File: config.mk
export PLATFORM = asap7
export DESIGN_NAME = fpu_config_regs_flat
export DESIGN_NICKNAME = d
export VERILOG_FILES = /design/src/rtl/fpu_config_regs_if.sv /design/src/rtl/fpu_config_regs.sv /design/src/flat_wrapper.sv
export SDC_FILE = /design/constraint.sdc
export NUM_CORES = 1
export LEC_CHECK = 0
export BUFFER_PORTS_ARGS = -buffer_cell BUFx3_ASAP7_75t_R
export CAP_MARGIN = 5
export CELL_PAD_IN_SITES_DETAIL_PLACEMENT = 1
export CELL_PAD_IN_SITES_GLOBAL_PLACEMENT = 2
export CORE_AREA = 0.5 0.5 23.4 23.6
export CORNER = TC
export CTS_CLUSTER_DIAMETER = 20
export DETAILED_ROUTE_END_ITERATION = 7
export DIE_AREA = 0 0 23.9 24.1
export PLACE_DENSITY = 0.89
export SLEW_MARGIN = 40
export SYNTH_ARGS = -nofsm -noshare
export SYNTH_HDL_FRONTEND = slang
export SYNTH_SLANG_ARGS = --single-unit
File: constraint.sdc
# times in ps, capacitances in fF
create_clock -name clk -period 1050 [get_ports clk]
set_clock_uncertainty 5 [all_clocks]
set_input_delay 157.5 -clock clk [delete_from_list [all_inputs] [get_ports clk]]
set_output_delay 157.5 -clock clk [all_outputs]
set_load 5 [all_outputs]
File: src/rtl/fpu_config_regs_if.sv
// CPU/FPU access bus for the FPU configuration register block.
// The design drives the slave-side outputs; a CPU/FPU model drives the master side.
interface fpu_config_regs_if;
  logic        cpu_wr_en;
  logic        cpu_rd_en;
  logic [31:0] cpu_addr;
  logic [31:0] cpu_wdata;
  logic [31:0] cpu_rdata;
  logic        cpu_rdata_valid;
  logic        cpu_wr_err;
  logic [31:0] address_mem;
  logic [31:0] data_mem;
  logic        mapped_data_valid;
  logic        load_config_start;
  logic        load_config_done;
  logic        busy;

  modport master (
    output cpu_wr_en, cpu_rd_en, cpu_addr, cpu_wdata, address_mem, load_config_done,
    input  cpu_rdata, cpu_rdata_valid, cpu_wr_err, data_mem, mapped_data_valid,
           load_config_start, busy
  );

  modport slave (
    input  cpu_wr_en, cpu_rd_en, cpu_addr, cpu_wdata, address_mem, load_config_done,
    output cpu_rdata, cpu_rdata_valid, cpu_wr_err, data_mem, mapped_data_valid,
           load_config_start, busy
  );
endinterface

File: src/rtl/fpu_config_regs.sv
// CPU-programmed FPU configuration registers with a FPU-side read port and a
// start/busy/done handshake that kicks off the FPU configuration load.
module fpu_config_regs #(
  parameter logic [31:0] M_DIMS_ADDRESS     = 32'h1000_0000,
  parameter logic [31:0] M_START_ADDRESS    = 32'h1000_0020,
  parameter logic [31:0] M_FILTER_ADDRESS   = 32'h1000_0040,
  parameter logic [31:0] M_RESULT_ADDRESS   = 32'h1000_0100,
  parameter logic [31:0] M_STARTSIG_ADDRESS = 32'h1000_0120
) (
  input  logic               clk,
  input  logic               rst,
  fpu_config_regs_if.slave   bus
);

  localparam int unsigned DW = 32;
  localparam logic [31:0] FILTER0_ADDR = M_FILTER_ADDRESS;
  localparam logic [31:0] FILTER1_ADDR = M_FILTER_ADDRESS + 32'd4;
  localparam logic [31:0] FILTER2_ADDR = M_FILTER_ADDRESS + 32'd8;

  typedef enum logic [1:0] {
    S_IDLE    = 2'd0,
    S_START   = 2'd1,
    S_LOADING = 2'd2
  } state_e;

  state_e        state_q;
  logic [DW-1:0] dims_q, start_q, filter0_q, filter1_q, filter2_q, result_q;
  logic          done_sticky_q;
  logic          busy_q;
  logic          load_start_q;
  logic          wr_err_q;
  logic [DW-1:0] data_mem_q;
  logic          mapped_valid_q;
  logic [DW-1:0] cpu_rdata_q;
  logic          cpu_rdata_valid_q;

  logic [DW-1:0] status_w;
  logic          fpu_hit_d, cpu_hit_d;
  logic [DW-1:0] fpu_val_d, cpu_val_d;
  logic          wr_accept_d;
  logic          start_req_d;

  assign status_w = {30'b0, done_sticky_q, busy_q};

  // Full 32-bit address decode; anything else, including misaligned, is unmapped.
  function automatic logic [DW:0] rd_mux(input logic [31:0] a,
                                         input logic [DW-1:0] dims, strt, f0, f1, f2,
                                         input logic [DW-1:0] res, stat);
    logic [DW:0] r;
    r = '0;
    if      (a == M_DIMS_ADDRESS)     r = {1'b1, dims};
    else if (a == M_START_ADDRESS)    r = {1'b1, strt};
    else if (a == FILTER0_ADDR)       r = {1'b1, f0};
    else if (a == FILTER1_ADDR)       r = {1'b1, f1};
    else if (a == FILTER2_ADDR)       r = {1'b1, f2};
    else if (a == M_RESULT_ADDRESS)   r = {1'b1, res};
    else if (a == M_STARTSIG_ADDRESS) r = {1'b1, stat};
    return r;
  endfunction

  always_comb begin
    {fpu_hit_d, fpu_val_d} = rd_mux(bus.address_mem, dims_q, start_q, filter0_q,
                                    filter1_q, filter2_q, result_q, status_w);
    {cpu_hit_d, cpu_val_d} = rd_mux(bus.cpu_addr, dims_q, start_q, filter0_q,
                                    filter1_q, filter2_q, result_q, status_w);
    wr_accept_d = bus.cpu_wr_en & ~busy_q;
    start_req_d = wr_accept_d & (bus.cpu_addr == M_STARTSIG_ADDRESS) & bus.cpu_wdata[0];
  end

  // Reads sample pre-write register values, so a same-cycle write is seen one cycle later.
  always_ff @(posedge clk or posedge rst) begin
    if (rst) begin
      state_q           <= S_IDLE;
      dims_q            <= '0;
      start_q           <= '0;
      filter0_q         <= '0;
      filter1_q         <= '0;
      filter2_q         <= '0;
      result_q          <= '0;
      done_sticky_q     <= 1'b0;
      busy_q            <= 1'b0;
      load_start_q      <= 1'b0;
      wr_err_q          <= 1'b0;
      data_mem_q        <= '0;
      mapped_valid_q    <= 1'b0;
      cpu_rdata_q       <= '0;
      cpu_rdata_valid_q <= 1'b0;
    end else begin
      data_mem_q        <= fpu_hit_d ? fpu_val_d : '0;
      mapped_valid_q    <= fpu_hit_d;
      cpu_rdata_q       <= (bus.cpu_rd_en && cpu_hit_d) ? cpu_val_d : '0;
      cpu_rdata_valid_q <= bus.cpu_rd_en;
      wr_err_q          <= bus.cpu_wr_en & busy_q;

      if (wr_accept_d) begin
        if      (bus.cpu_addr == M_DIMS_ADDRESS)   dims_q    <= bus.cpu_wdata;
        else if (bus.cpu_addr == M_START_ADDRESS)  start_q   <= bus.cpu_wdata;
        else if (bus.cpu_addr == FILTER0_ADDR)     filter0_q <= bus.cpu_wdata;
        else if (bus.cpu_addr == FILTER1_ADDR)     filter1_q <= bus.cpu_wdata;
        else if (bus.cpu_addr == FILTER2_ADDR)     filter2_q <= bus.cpu_wdata;
        else if (bus.cpu_addr == M_RESULT_ADDRESS) result_q  <= bus.cpu_wdata;
      end

      // Load handshake: one-cycle start pulse, busy until the FPU reports done.
      case (state_q)
        S_IDLE: begin
          if (start_req_d) begin
            state_q       <= S_START;
            load_start_q  <= 1'b1;
            busy_q        <= 1'b1;
            done_sticky_q <= 1'b0;
          end
        end
        S_START: begin
          state_q      <= S_LOADING;
          load_start_q <= 1'b0;
        end
        S_LOADING: begin
          if (bus.load_config_done) begin
            state_q       <= S_IDLE;
            busy_q        <= 1'b0;
            done_sticky_q <= 1'b1;
          end
        end
        default: begin
          state_q      <= S_IDLE;
          load_start_q <= 1'b0;
          busy_q       <= 1'b0;
        end
      endcase
    end
  end

  assign bus.cpu_rdata         = cpu_rdata_q;
  assign bus.cpu_rdata_valid   = cpu_rdata_valid_q;
  assign bus.cpu_wr_err        = wr_err_q;
  assign bus.data_mem          = data_mem_q;
  assign bus.mapped_data_valid = mapped_valid_q;
  assign bus.load_config_start = load_start_q;
  assign bus.busy              = busy_q;

endmodule

File: src/flat_wrapper.sv
// flat-port wrapper written by rule: the top's interface ports become plain ports
module fpu_config_regs_flat 
#(
  parameter logic [31:0] M_DIMS_ADDRESS     = 32'h1000_0000,
  parameter logic [31:0] M_START_ADDRESS    = 32'h1000_0020,
  parameter logic [31:0] M_FILTER_ADDRESS   = 32'h1000_0040,
  parameter logic [31:0] M_RESULT_ADDRESS   = 32'h1000_0100,
  parameter logic [31:0] M_STARTSIG_ADDRESS = 32'h1000_0120
)
  (clk, rst, bus_cpu_wr_en, bus_cpu_rd_en, bus_cpu_addr, bus_cpu_wdata, bus_address_mem, bus_load_config_done, bus_cpu_rdata, bus_cpu_rdata_valid, bus_cpu_wr_err, bus_data_mem, bus_mapped_data_valid, bus_load_config_start, bus_busy);
  fpu_config_regs_if bus_i ();
  input  logic clk;
  input  logic rst;
  input wire logic [$bits(bus_i.cpu_wr_en)-1:0] bus_cpu_wr_en;
  input wire logic [$bits(bus_i.cpu_rd_en)-1:0] bus_cpu_rd_en;
  input wire logic [$bits(bus_i.cpu_addr)-1:0] bus_cpu_addr;
  input wire logic [$bits(bus_i.cpu_wdata)-1:0] bus_cpu_wdata;
  input wire logic [$bits(bus_i.address_mem)-1:0] bus_address_mem;
  input wire logic [$bits(bus_i.load_config_done)-1:0] bus_load_config_done;
  output wire logic [$bits(bus_i.cpu_rdata)-1:0] bus_cpu_rdata;
  output wire logic [$bits(bus_i.cpu_rdata_valid)-1:0] bus_cpu_rdata_valid;
  output wire logic [$bits(bus_i.cpu_wr_err)-1:0] bus_cpu_wr_err;
  output wire logic [$bits(bus_i.data_mem)-1:0] bus_data_mem;
  output wire logic [$bits(bus_i.mapped_data_valid)-1:0] bus_mapped_data_valid;
  output wire logic [$bits(bus_i.load_config_start)-1:0] bus_load_config_start;
  output wire logic [$bits(bus_i.busy)-1:0] bus_busy;
  assign bus_i.cpu_wr_en = bus_cpu_wr_en;
  assign bus_i.cpu_rd_en = bus_cpu_rd_en;
  assign bus_i.cpu_addr = bus_cpu_addr;
  assign bus_i.cpu_wdata = bus_cpu_wdata;
  assign bus_i.address_mem = bus_address_mem;
  assign bus_i.load_config_done = bus_load_config_done;
  assign bus_cpu_rdata = bus_i.cpu_rdata;
  assign bus_cpu_rdata_valid = bus_i.cpu_rdata_valid;
  assign bus_cpu_wr_err = bus_i.cpu_wr_err;
  assign bus_data_mem = bus_i.data_mem;
  assign bus_mapped_data_valid = bus_i.mapped_data_valid;
  assign bus_load_config_start = bus_i.load_config_start;
  assign bus_busy = bus_i.busy;
  fpu_config_regs #(.M_DIMS_ADDRESS(M_DIMS_ADDRESS), .M_START_ADDRESS(M_START_ADDRESS), .M_FILTER_ADDRESS(M_FILTER_ADDRESS), .M_RESULT_ADDRESS(M_RESULT_ADDRESS), .M_STARTSIG_ADDRESS(M_STARTSIG_ADDRESS)) u_core (.clk(clk), .rst(rst), .bus(bus_i));
endmodule
-- Word level (Yosys, flattened, before mapping)
Index checks and enable logic that the tools add are counted.
- mux-type cells: 26
- bitwise logic cells: 12
- reduce and logical (&&, ||, !) cells: 13
- equal/unequal tests: 18
- operators with widths (kind ; count):
    $mux 33 ; 14
    $eq 32x29->1 const B ; 14
    $mux 32 ; 2
    $reduce_and 3->1 ; 3
    $not 1->1 ; 8
    $reduce_and 7->1 ; 1
    $pmux 2 s3 ; 1
    $reduce_and 2->1 ; 3
    $reduce_and 6->1 ; 1
    $reduce_and 5->1 ; 1
    $and 1x1->1 ; 4
    $mux 1 ; 4
    $mux 2 ; 2
    $pmux 1 s2 ; 2
    $reduce_and 4->1 ; 1
    $pmux 1 s3 ; 1
    $eq 2x1->1 const B ; 1
    $eq 2x2->1 const B ; 1
    $logic_not 2->1 ; 1
    $ne 2x1->1 const B ; 1
    $ne 2x2->1 const B ; 1
    $reduce_bool 2->1 ; 1
    $logic_and 1x1->1 ; 1
- register bits after elaboration: 264
- bits of input ports: 101
- logic and storage cells: 84

-- Longest topological paths before layout
Gate-level depths: netlist (run 1).
- word-level depth: 10
- mapped depth: 9
- mapped depth without buffers: 6

-- Worst setup path before layout (run 1)
Ideal clock, no wire load.
- path type: input to register
- start: input port bus_address_mem[19]
- end: register u_core.data_mem_q[22] (netlist: u_core.bus.data_mem[22])
- arrival time: 432.1 ps
- path slack: 590.0 ps
- cell stages on the path: 9
- buffers on the path: 3
- required time: 1022.2 ps
- cell sequence: OR4x1 -> OR5x1 -> OR4x1 -> BUFx3 -> OR3x1 -> BUFx3 -> BUFx2 -> AO21x1 -> OAI21x1
- longest elaborated chain between the ends: 9
- elaborated cells on any way between the ends: 15
- ends and longest elaborated chain (element ; RTL line ; source):
    from (decl) ; flat_wrapper.sv:18 ; input wire logic [$bits(bus_i.address_mem)-1:0] bus_address_mem;
    $eq 32x29->1 ; fpu_config_regs.sv:57 ; else if (a == M_STARTSIG_ADDRESS) r = {1'b1, stat};
    $mux 33 ; fpu_config_regs.sv:57 ;
    $mux 33 ; fpu_config_regs.sv:56 ; else if (a == M_RESULT_ADDRESS) r = {1'b1, res};
    $mux 33 ; fpu_config_regs.sv:55 ; else if (a == FILTER2_ADDR) r = {1'b1, f2};
    $mux 33 ; fpu_config_regs.sv:54 ; else if (a == FILTER1_ADDR) r = {1'b1, f1};
    $mux 33 ; fpu_config_regs.sv:53 ; else if (a == FILTER0_ADDR) r = {1'b1, f0};
    $mux 33 ; fpu_config_regs.sv:52 ; else if (a == M_START_ADDRESS) r = {1'b1, strt};
    $mux 33 * ; fpu_config_regs.sv:51 ; if (a == M_DIMS_ADDRESS) r = {1'b1, dims};
    $mux 32 * ; fpu_config_regs.sv:89 ; data_mem_q <= fpu_hit_d ? fpu_val_d : '0;
    to (signal assigned) ; fpu_config_regs.sv:89 ;
    to (decl) ; fpu_config_regs.sv:32 ; logic [DW-1:0] data_mem_q;
Mark *: on every way between the ends. The rest lies on a longest branch, timed or not.
A chain may end at the register's enable or synchronous reset.

-- Worst setup path after layout (run 1)
- start: input port bus_address_mem[19]
- end: register u_core.data_mem_q[0] (netlist: u_core.bus.data_mem[0])
Same word-level chain as after synthesis.

==> impl_metrics.yaml, run 1 <==
placed_design:
  port_buffers: 169
  place_inst: 1867
  dp_slack_ps: 392
  dpl_cell_area_um2: 231
  gp_congestion: 0.567
  place_hpwl_um: 3370
power_and_ir_drop:
  power.density_mw_per_mm2: 2120
  clkPwrFrac_pct: 45.0
  p_leak_nw: 215
  p_sw_share_pct: 27.4
  intPower_uw: 370
  switchingPower_uw: 139
  vdd_drop_max_mv: 1.07
  combPwrFrac_pct: 9.9
  power_frac_seq_pct: 45.0
  p_total_uw: 509
cts:
  cts_setup_buffers: 0
  ctsRootBufferMaster: "BUFx8"
  insertion_delay_ps: 87
  path_clk_slew_ps: 17
  clock_path_buffers: 3
  htree_levels: 1
  cts_hold_buf: 0
  cts_tree: "done"
  cts_resized: 0
  cts_num_sinks: 264
  cts_made_buffers: 16
timing:
  maxSlewHeadroom_pct: 42.2
  whs_ps: 58.7
  fin_crit_ps: 578
  tightest_slew_ps: 185
  final_max_slew_viol_count: 0
  rsz0062_at_grt: "false"
  hold_viol_final: 0
  tns_ps: 0
  max_freq_mhz: 1730
  fin_crit_sh_pct: 55.0
  fin_ws_ps: 472
  finalSetupViolCount: 0
flow_run:
  max_cap_violations: 0
logic_synthesis:
  ys_warn_count: 1
  synthesis.area_um2: 207
  synthTopCellsByCount: "DFFASRHQNx1 (264), OA21x2 (224), NAND2x1 (199), AO21x1 (131), INVx1 (88)"
  ys_ff_latch: 264
  synth-main-ff-cell: "DFFASRHQNx1"
  synth_area_per_cell_um2: 0.153
  synth-seq-area-share_pct: 48.4
  yosysTopAreaCell: "DFFASRHQNx1"
  yosysMostFrequentCell: "DFFASRHQNx1"
  ys_types: 28
  synth_cells: 1350
  yosys-top-cells-area: "DFFASRHQNx1 (48%), OA21x2 (11%), NAND2x1 (8.4%), AO21x1 (5.5%), OA222x2 (5.4%)"
  async_flop_share_pct: 100
  netlist.area_leader.share_pct: 48.4
detailed_routing:
  via_count: 15200
  antenna_left: 0
  drtIter0Drc: 395
  via_per_inst: 8.00
  remaining_drc_errors: 0
  wl_m3_um: 2850
  dr.pass1.iters: 4
  wl_m4_um: 520
  wl_per_cell_um: 2.88
  wl_m2_um: 1940
  routed_wl_um: 5480
finish:
  fin_util_pct: 45.8
  nets: 1824
  finalNonFillerCells: 1903
  syn_to_final_growth_pct: 16.0
  drive_above_1_share_pct: 37.3
  final_area_um2: 240
  diodes: 0
die:
  dieArea_um2: 576
  initial_core_util_pct: 39.5
  io_pins: 170
  rows: 85
  die_h_um: 24.1
  coreArea_um2: 524
  die_x_um: 23.9
grt:
  grt_pass1_wl_um: 8210
  grt.busiest_layer: "M2"
  grt.overflow.total: 0
  grtUsagem3_pct: 24.7
  grt_pass1_vias: 14200
  grt_max_degree: 84
  grtUsageTotal_pct: 11.4
  grt_use_m4_pct: 2.10
  use_m2_pct: 26.1
worst_setup_path:
  crit_slowest_cell: "OR4x1"
  reg2regPathDepth: 5
  crit_cells: 9
  cp.arrival_ps: 636
  worstSetupEndpointType: "flip-flop"
  ff2ff_setup_slack_ps: 690
  cp_top_family: "simple AND/OR/NAND/NOR gates"
  crit_path_cell_trace: "BUFx3 > OR4x1 > OR5x1 > OR4x1 > BUFx3 > OR3x1 > BUFx3 > OA211x2 > AOI22x1"
  path_buf_inv: 3
  cpMostUsedCell: "BUFx3"
  crit_required_ps: 1108
  crit_end: "u_core.bus.data_mem[0]"
  critical-path-max-stage-delay_ps: 85
  startpoint: "bus_address_mem[19]"
  rr_endpoint: "u_core.filter1_q[13]"
  cp_max_fo: 23
  startpoint_type: "input port"
  r2r_start: "u_core.bus.busy"
  critPathKind: "input port to flip-flop"
worst_hold_path:
  hp-start: "u_core.done_sticky_q"
  hold_path.class: "flip-flop to flip-flop"
outcome:
  outcome: "complete, no violations"
==> worst min-delay path by stage <==
stage                                 to  slack, ps  cells after the start
floorplan           u_core.done_sticky_q         55                      1
global placement    u_core.done_sticky_q         58                      1
detailed placement  u_core.done_sticky_q         59                      1
CTS                 u_core.done_sticky_q         58                      1
global route        u_core.done_sticky_q         61                      1
finish              u_core.done_sticky_q         59                      1
==> cells by family after synthesis <==
logic type      synth area share, %
compound gates                 28.7
buf+inv                        7.22
flops                          48.4
other cells                  0.0211
simple gates                   15.7
==> cell type report <==
type | count | area (um2)
clock buffer | 24 | 6.02
fill | 3204 | 284
tap | 170 | 4.96
multi-input combinational | 878 | 91.9
inverter | 88 | 3.89
sequential | 264 | 100
clock inverter | 4 | 0.365
timing repair buffer | 211 | 21.3
tie | 264 | 11.5
==> power by group through the flow <==
stage | Combinational (mW) | Sequential, mW | Clock (mW)
after global routing | 0.0532 | 0.229 | 0.239
after global placement | 0.0483 | 0.235 | 0
after CTS | 0.0494 | 0.229 | 0.231
after detailed placement | 0.0493 | 0.235 | 0
after floorplan | 0.0318 | 0.239 | 0
final | 0.0506 | 0.229 | 0.229
==> state kept, by name, summed over array words and instances, names as in the netlist <==
register,flops
u_core.filter1_q,32
u_core.filter0_q,32
u_core.result_q,32
u_core.bus.cpu_rdata,32
u_core.bus.load_config_start,1
u_core.bus.mapped_data_valid,1
u_core.start_q,32
u_core.dims_q,32
u_core.bus.cpu_wr_err,1
u_core.bus.data_mem,32
u_core.state_q,2
u_core.done_sticky_q,1
u_core.filter2_q,32
u_core.bus.cpu_rdata_valid,1
u_core.bus.busy,1
==> cells in the final DEF (no fill, tap or decap) <==
cell,count
OAI21x1,31
NOR2x2,5
BUFx3,186
BUFx8,4
AND5x1,1
AND3x1,1
AO21x1,130
AND2x2,34
INVx1,87
BUFx10,3
OR2x2,10
NAND2x1,199
TIEHIx1,264
OR5x1,14
INVx4,2
OR4x1,23
AOI22x1,2
OR3x1,37
BUFx2,3
BUFx12f,1
OA221x2,1
NOR3x1,1
BUFx4,2
DFFASRHQNx1,264
BUFx12,3
BUFx6f,9
BUFx16f,21
INVx3,1
OA22x2,64
OA21x2,224
OA222x2,64
NOR2x1,31
AND4x1,1
INVx5,2
OA211x2,4
BUFx4f,3
AO21x2,1
==> routing by layer <==
metal	vias up	share of wire, %
M1	5249	-
M2	8847	35
M3	974	52
M4	159	9.5
M5	0	3.0
M6	0	0
M7	-	0
No activity file was read; power rests on OpenSTA's default activity.
==> run 2: changes to the inputs <==
==> constraint.sdc (replaced) <==
# times in ps, capacitances in fF
create_clock -name clk -period 600 [get_ports clk]
set_clock_uncertainty 5 [all_clocks]
set_input_delay 90 -clock clk [delete_from_list [all_inputs] [get_ports clk]]
set_output_delay 90 -clock clk [all_outputs]
set_load 5 [all_outputs]
==> run 2 against run 1 <==
Largest cell class unchanged. Clock-buffer cell count grew 3. Combinational power grew 76%. Die area did not move. Sequential power rose by 75%. Via count grew 1.5%. First-iteration DRC count fell by 18%. Critical path depth decreased by 1. Cell count down 0.21%. Critical path type unchanged.
==> impl_metrics.yaml, run 2 (synthesis gave the netlist of run 1 again) <==
outcome:
  outcome: "complete, no violations"
timing:
  rsz0062_at_grt: "false"
  final_max_slew_viol_count: 0
  maxSlewHeadroom_pct: 37.9
  fin_crit_ps: 435
  finalSetupViolCount: 0
  fin_crit_sh_pct: 72.6
  tns_ps: 0
  hold_viol_final: 0
  max_freq_mhz: 2300
  tightest_slew_ps: 199
cts:
  ctsRootBufferMaster: "BUFx8"
  htree_levels: 1
  cts_tree: "done"
  cts_num_sinks: 264
  cts_resized: 0
  clock_path_buffers: 3
  insertion_delay_ps: 86
  path_clk_slew_ps: 19
  cts_made_buffers: 17
power_and_ir_drop:
  clkPwrFrac_pct: 45.4
  intPower_uw: 654
  power.density_mw_per_mm2: 3760
  p_leak_nw: 212
  combPwrFrac_pct: 9.9
  p_sw_share_pct: 27.1
  switchingPower_uw: 244
  vdd_drop_max_mv: 1.63
  power_frac_seq_pct: 44.7
placed_design:
  port_buffers: 169
  place_inst: 1866
  gp_congestion: 0.564
  place_hpwl_um: 3580
finish:
  nets: 1820
  fillers: 3177
  drive_above_1_share_pct: 37.2
  diodes: 0
  finalNonFillerCells: 1899
  final_cell_mix: "DFFASRHQNx1 (264), TIEHIx1 (264), OA21x2 (224)"
  syn_to_final_growth_pct: 15.4
detailed_routing:
  via_per_inst: 8.14
  wl_m2_um: 2010
  dr.pass1.iters: 4
  wl_m4_um: 546
  drtIter0Drc: 324
  wl_per_cell_um: 3.06
  routed_wl_um: 5810
  via_count: 15500
  wl_m3_um: 3080
  antenna_left: 0
  remaining_drc_errors: 0
worst_setup_path:
  crit_slowest_cell: "OA221x2"
  worstSetupEndpointType: "flip-flop"
  cp.arrival_ps: 493
  crit_path_cell_trace: "BUFx3 > OR4x1 > OR5x1 > OR4x1 > OA221x2 > BUFx6f > AO21x1 > OAI21x1"
  path_buf_inv: 2
  startpoint_type: "input port"
  cp_max_fo: 38
  crit_required_ps: 657
  critical-path-max-stage-delay_ps: 88
  cpMostUsedCell: "OR4x1"
  cp_top_family: "simple AND/OR/NAND/NOR gates"
  critPathKind: "input port to flip-flop"
grt:
  grtUsageTotal_pct: 12.1
  grt.busiest_layer: "M2"
  grt_pass1_vias: 14500
  grt.overflow.total: 0
  grtUsagem3_pct: 26.7
  grt_max_degree: 101
  grt_pass1_wl_um: 8600
  grt_use_m4_pct: 2.11
  use_m2_pct: 27.5
die:
  io_pins: 170
  initial_core_util_pct: 39.5
  coreArea_um2: 524
  die_x_um: 23.9
  die_h_um: 24.1
  rows: 85
  dieArea_um2: 576
flow_run:
  max_cap_violations: 0
worst_hold_path:
  hold_path.class: "input port to asynchronous set/reset pin"
run 2: worst reg2reg max path, stage delays in order (launching register included):
cell and delay [ps]:
DFFASRHQNx1 75, NAND2x1 28, OR5x1 113, BUFx3 70
NAND2x1 27, OA21x2 24
run 2: area by class of cell:
cell class | instances | area (um2) | share of cell area [%]
Sequential cell | 264 | 100 | 41.9
Clock inverter | 2 | 0.204 | 0.0855
Multi-Input combinational cell | 878 | 91.9 | 38.5
Inverter | 88 | 3.95 | 1.65
Tie cell | 264 | 11.5 | 4.84
Timing Repair Buffer | 206 | 19.8 | 8.31
Clock buffer | 27 | 6.34 | 2.66
Tap cell | 170 | 4.96 | 2.08
run 2: path summary, 6_finish.rpt:
path,startpoint,endpoint,slack [ps],cells after the start
setup / recovery,bus_address_mem[13],u_core.bus.data_mem[8],165,8
hold / removal,rst,u_core.bus.cpu_rdata[25],11,2
setup reg to reg,u_core.bus.busy,u_core.filter0_q[15],237,5
hold reg to reg,u_core.done_sticky_q,u_core.done_sticky_q,60,1
max in group asynchronous,rst,u_core.start_q[6],389,3
min in group clk,bus_cpu_rd_en,u_core.bus.cpu_rdata_valid,18,2
run 2: repair_timing:
| item | in CTS | in global routing |
|---|---|---|
| setup buffers | 0 | 0 |
| hold buffers | 1 | 0 |
| hold endpoints to repair | 1 | 0 |
run 2: stage by stage:
step                      hold WS [ps]  power [mW]  cell area [um2]  setup slack (ps)  utilization [%]
after detailed placement          58.9       0.498              231              86.6             44.1
after CTS                         13.0       0.898              238               177             45.4
after floorplan                   54.7       0.471              218               149                -
after global placement            58.8       0.498              231              95.7             44.0
after global routing              12.3       0.919              239               165             45.5
final                             11.5       0.897              239               165             45.5
run 2: per-layer routing:
metal / share of wire (%) / up-vias
M1: - / 5241
M5: 3.0 / 2
M4: 9.4 / 159
M2: 35 / 8940
M7: 0 / -
M3: 53 / 1120
M6: 0 / 0
run 2: power by group through the flow:
| stage | Sequential [mW] | Clock, mW | Combinational [mW] |
|---|---|---|---|
| 3_5_place_dp | 0.412 | 0 | 0.0866 |
| 5_1_grt | 0.401 | 0.425 | 0.0931 |
| 2_1_floorplan | 0.415 | 0 | 0.0556 |
| 6_report | 0.401 | 0.407 | 0.0890 |
| 3_3_place_gp | 0.412 | 0 | 0.0862 |
| 4_1_cts | 0.402 | 0.409 | 0.0869 |
==> run 3: changes to the inputs <==
==> constraint.sdc (replaced) <==
# times in ps, capacitances in fF
create_clock -name clk -period 430 [get_ports clk]
set_clock_uncertainty 5 [all_clocks]
set_input_delay 64.5 -clock clk [delete_from_list [all_inputs] [get_ports clk]]
set_output_delay 64.5 -clock clk [all_outputs]
set_load 5 [all_outputs]
==> run 3 against run 2 <==
Combinational power is 47% higher. Critical path type unchanged. Die area did not move. Core utilization grew 0.82 points. Non-clock buffer count up 56. Worst hold slack got worse by 4.8 ps. Routed wire length is 0.90% higher. Sequential share of layout area shrank 0.74 points. Global-route usage is 0.10 points higher.
==> impl_metrics.yaml, run 3 (synthesis gave the netlist of run 1 again) <==
power_and_ir_drop:
  power.density_mw_per_mm2: 5210
  p_leak_nw: 217
  p_total_mw: 1.27
  switchingPower_uw: 352
  p_sw_share_pct: 27.7
  combPwrFrac_pct: 10.4
  intPower_uw: 916
  clkPwrFrac_pct: 45.5
  power_frac_seq_pct: 44.2
  vdd_drop_max_mv: 2.75
grt:
  use_m2_pct: 27.9
  grt_max_degree: 99
  grt_use_m4_pct: 2.42
  grt_pass1_vias: 14600
  grt.busiest_layer: "M2"
  grt_pass1_wl_um: 8660
  grt.overflow.total: 0
  grtUsagem3_pct: 26.8
  grtUsageTotal_pct: 12.2
cts:
  cts_made_buffers: 17
  cts_tree: "done"
  cts_resized: 0
  clock_path_buffers: 3
  insertion_delay_ps: 90
  cts_num_sinks: 264
  ctsRootBufferMaster: "BUFx8"
  path_clk_slew_ps: 16
  htree_levels: 1
detailed_routing:
  wl_per_cell_um: 3.00
  remaining_drc_errors: 0
  via_per_inst: 8.06
  routed_wl_um: 5860
  via_count: 15800
  antenna_left: 0
  dr.pass1.iters: 4
  drtIter0Drc: 328
die:
  die_h_um: 24.1
  dieArea_um2: 576
  coreArea_um2: 524
  initial_core_util_pct: 39.5
  rows: 85
  die_x_um: 23.9
  io_pins: 170
timing:
  tightest_slew_ps: 175
  maxSlewHeadroom_pct: 45.3
  finalSetupViolCount: 0
  fin_crit_sh_pct: 78.3
  max_freq_mhz: 2970
  fin_crit_ps: 337
  rsz0062_at_grt: "false"
  tns_ps: 0
  final_max_slew_viol_count: 0
  hold_viol_final: 0
worst_setup_path:
  critical-path-max-stage-delay_ps: 65
  crit_path_cell_trace: "BUFx3 > OR4x1 > OR5x1 > OR4x1 > OR4x1 > BUFx3 > NAND2x1 > OA21x2"
  crit_required_ps: 493
  crit_slowest_cell: "OR4x1"
  path_buf_inv: 2
  cp_top_family: "simple AND/OR/NAND/NOR gates"
  cp.arrival_ps: 399
  startpoint_type: "input port"
  cpMostUsedCell: "OR4x1"
  critPathKind: "input port to flip-flop"
  worstSetupEndpointType: "flip-flop"
  cp_max_fo: 18
finish:
  diodes: 0
  fin_util_pct: 46.4
  fillers: 3288
  final_cell_mix: "DFFASRHQNx1 (264), TIEHIx1 (264), OA21x2 (224)"
  syn_to_final_growth_pct: 17.5
  regArea_um2: 100
  nets: 1876
  finalNonFillerCells: 1955
  drive_above_1_share_pct: 39.2
  multi_input_area_um2: 91.9
placed_design:
  place_hpwl_um: 3830
  port_buffers: 169
  gp_congestion: 0.570
  place_inst: 1888
flow_run:
  max_cap_violations: 0
outcome:
  outcome: "complete, no violations"
worst_hold_path:
  hold_path.class: "input port to flip-flop"
run 3: cell count changes in the layout (fill, tap and decap cells not counted):
cell / change
BUFx2: +31
BUFx3: +15
BUFx6f: +10
BUFx10: -3
INVx3: +3
BUFx8: +2
BUFx12: -1
BUFx12f: -1
BUFx16f: -1
INVx8: +1
run 3: cell type report:
class | count | area share [%]
clock buffer | 23 | 2.52
clock inverter | 6 | 0.234
inverter | 88 | 1.63
multi-input combinational | 878 | 37.8
sequential | 264 | 41.2
tap | 170 | 2.04
tie | 264 | 4.75
timing repair buffer | 262 | 9.88
run 3: worst register-to-register path, stage by stage, from the launching register on:
cell	delay [ps]
DFFASRHQNx1	76
NAND2x1	29
OR5x1	63
BUFx3	45
NAND2x1	32
OA21x2	25
run 3: repair_timing:
item / in CTS / in global routing
setup buffers: 0 / 0
hold buffers: 35 / 2
hold endpoints to repair: 209 / 5
run 3: stage by stage:
step,cell area [um2],worst slack (ps),hold slack (ps)
3_3_place_gp,233,20.3,59.6
2_1_floorplan,218,4.14,49.1
5_1_grt,243,92.8,0.532
3_5_place_dp,233,16.7,60.4
4_1_cts,243,106,0.270
6_report,243,93.5,6.67
run 3: worst paths after layout:
check / start / to / slack, ps / depth (start not counted)
worst max register to register: u_core.bus.busy / u_core.filter1_q[19] / 131 / 5
worst min register to register: u_core.done_sticky_q / u_core.done_sticky_q / 61 / 1
max in group asynchronous: rst / u_core.dims_q[4] / 224 / 6
worst max-delay path: bus_cpu_addr[17] / u_core.dims_q[6] / 93 / 8
min in group asynchronous: rst / u_core.bus.cpu_rdata[24] / 13 / 4
worst min-delay path: bus_cpu_rd_en / u_core.bus.cpu_rdata_valid / 7 / 3
run 3: layer usage:
layer	share of wire [%]	routed length [um]
M7	0	0
M6	0	0
M5	2.9	167
M4	10	585
M3	53	3080
M2	35	2030
run 3: power groups by stage:
stage | combinational [mW] | clock (mW) | sequential (mW)
after global placement | 0.121 | 0 | 0.574
after floorplan | 0.0775 | 0 | 0.579
after CTS | 0.128 | 0.580 | 0.561
after detailed placement | 0.122 | 0 | 0.574
final | 0.131 | 0.576 | 0.560
after global routing | 0.138 | 0.603 | 0.559
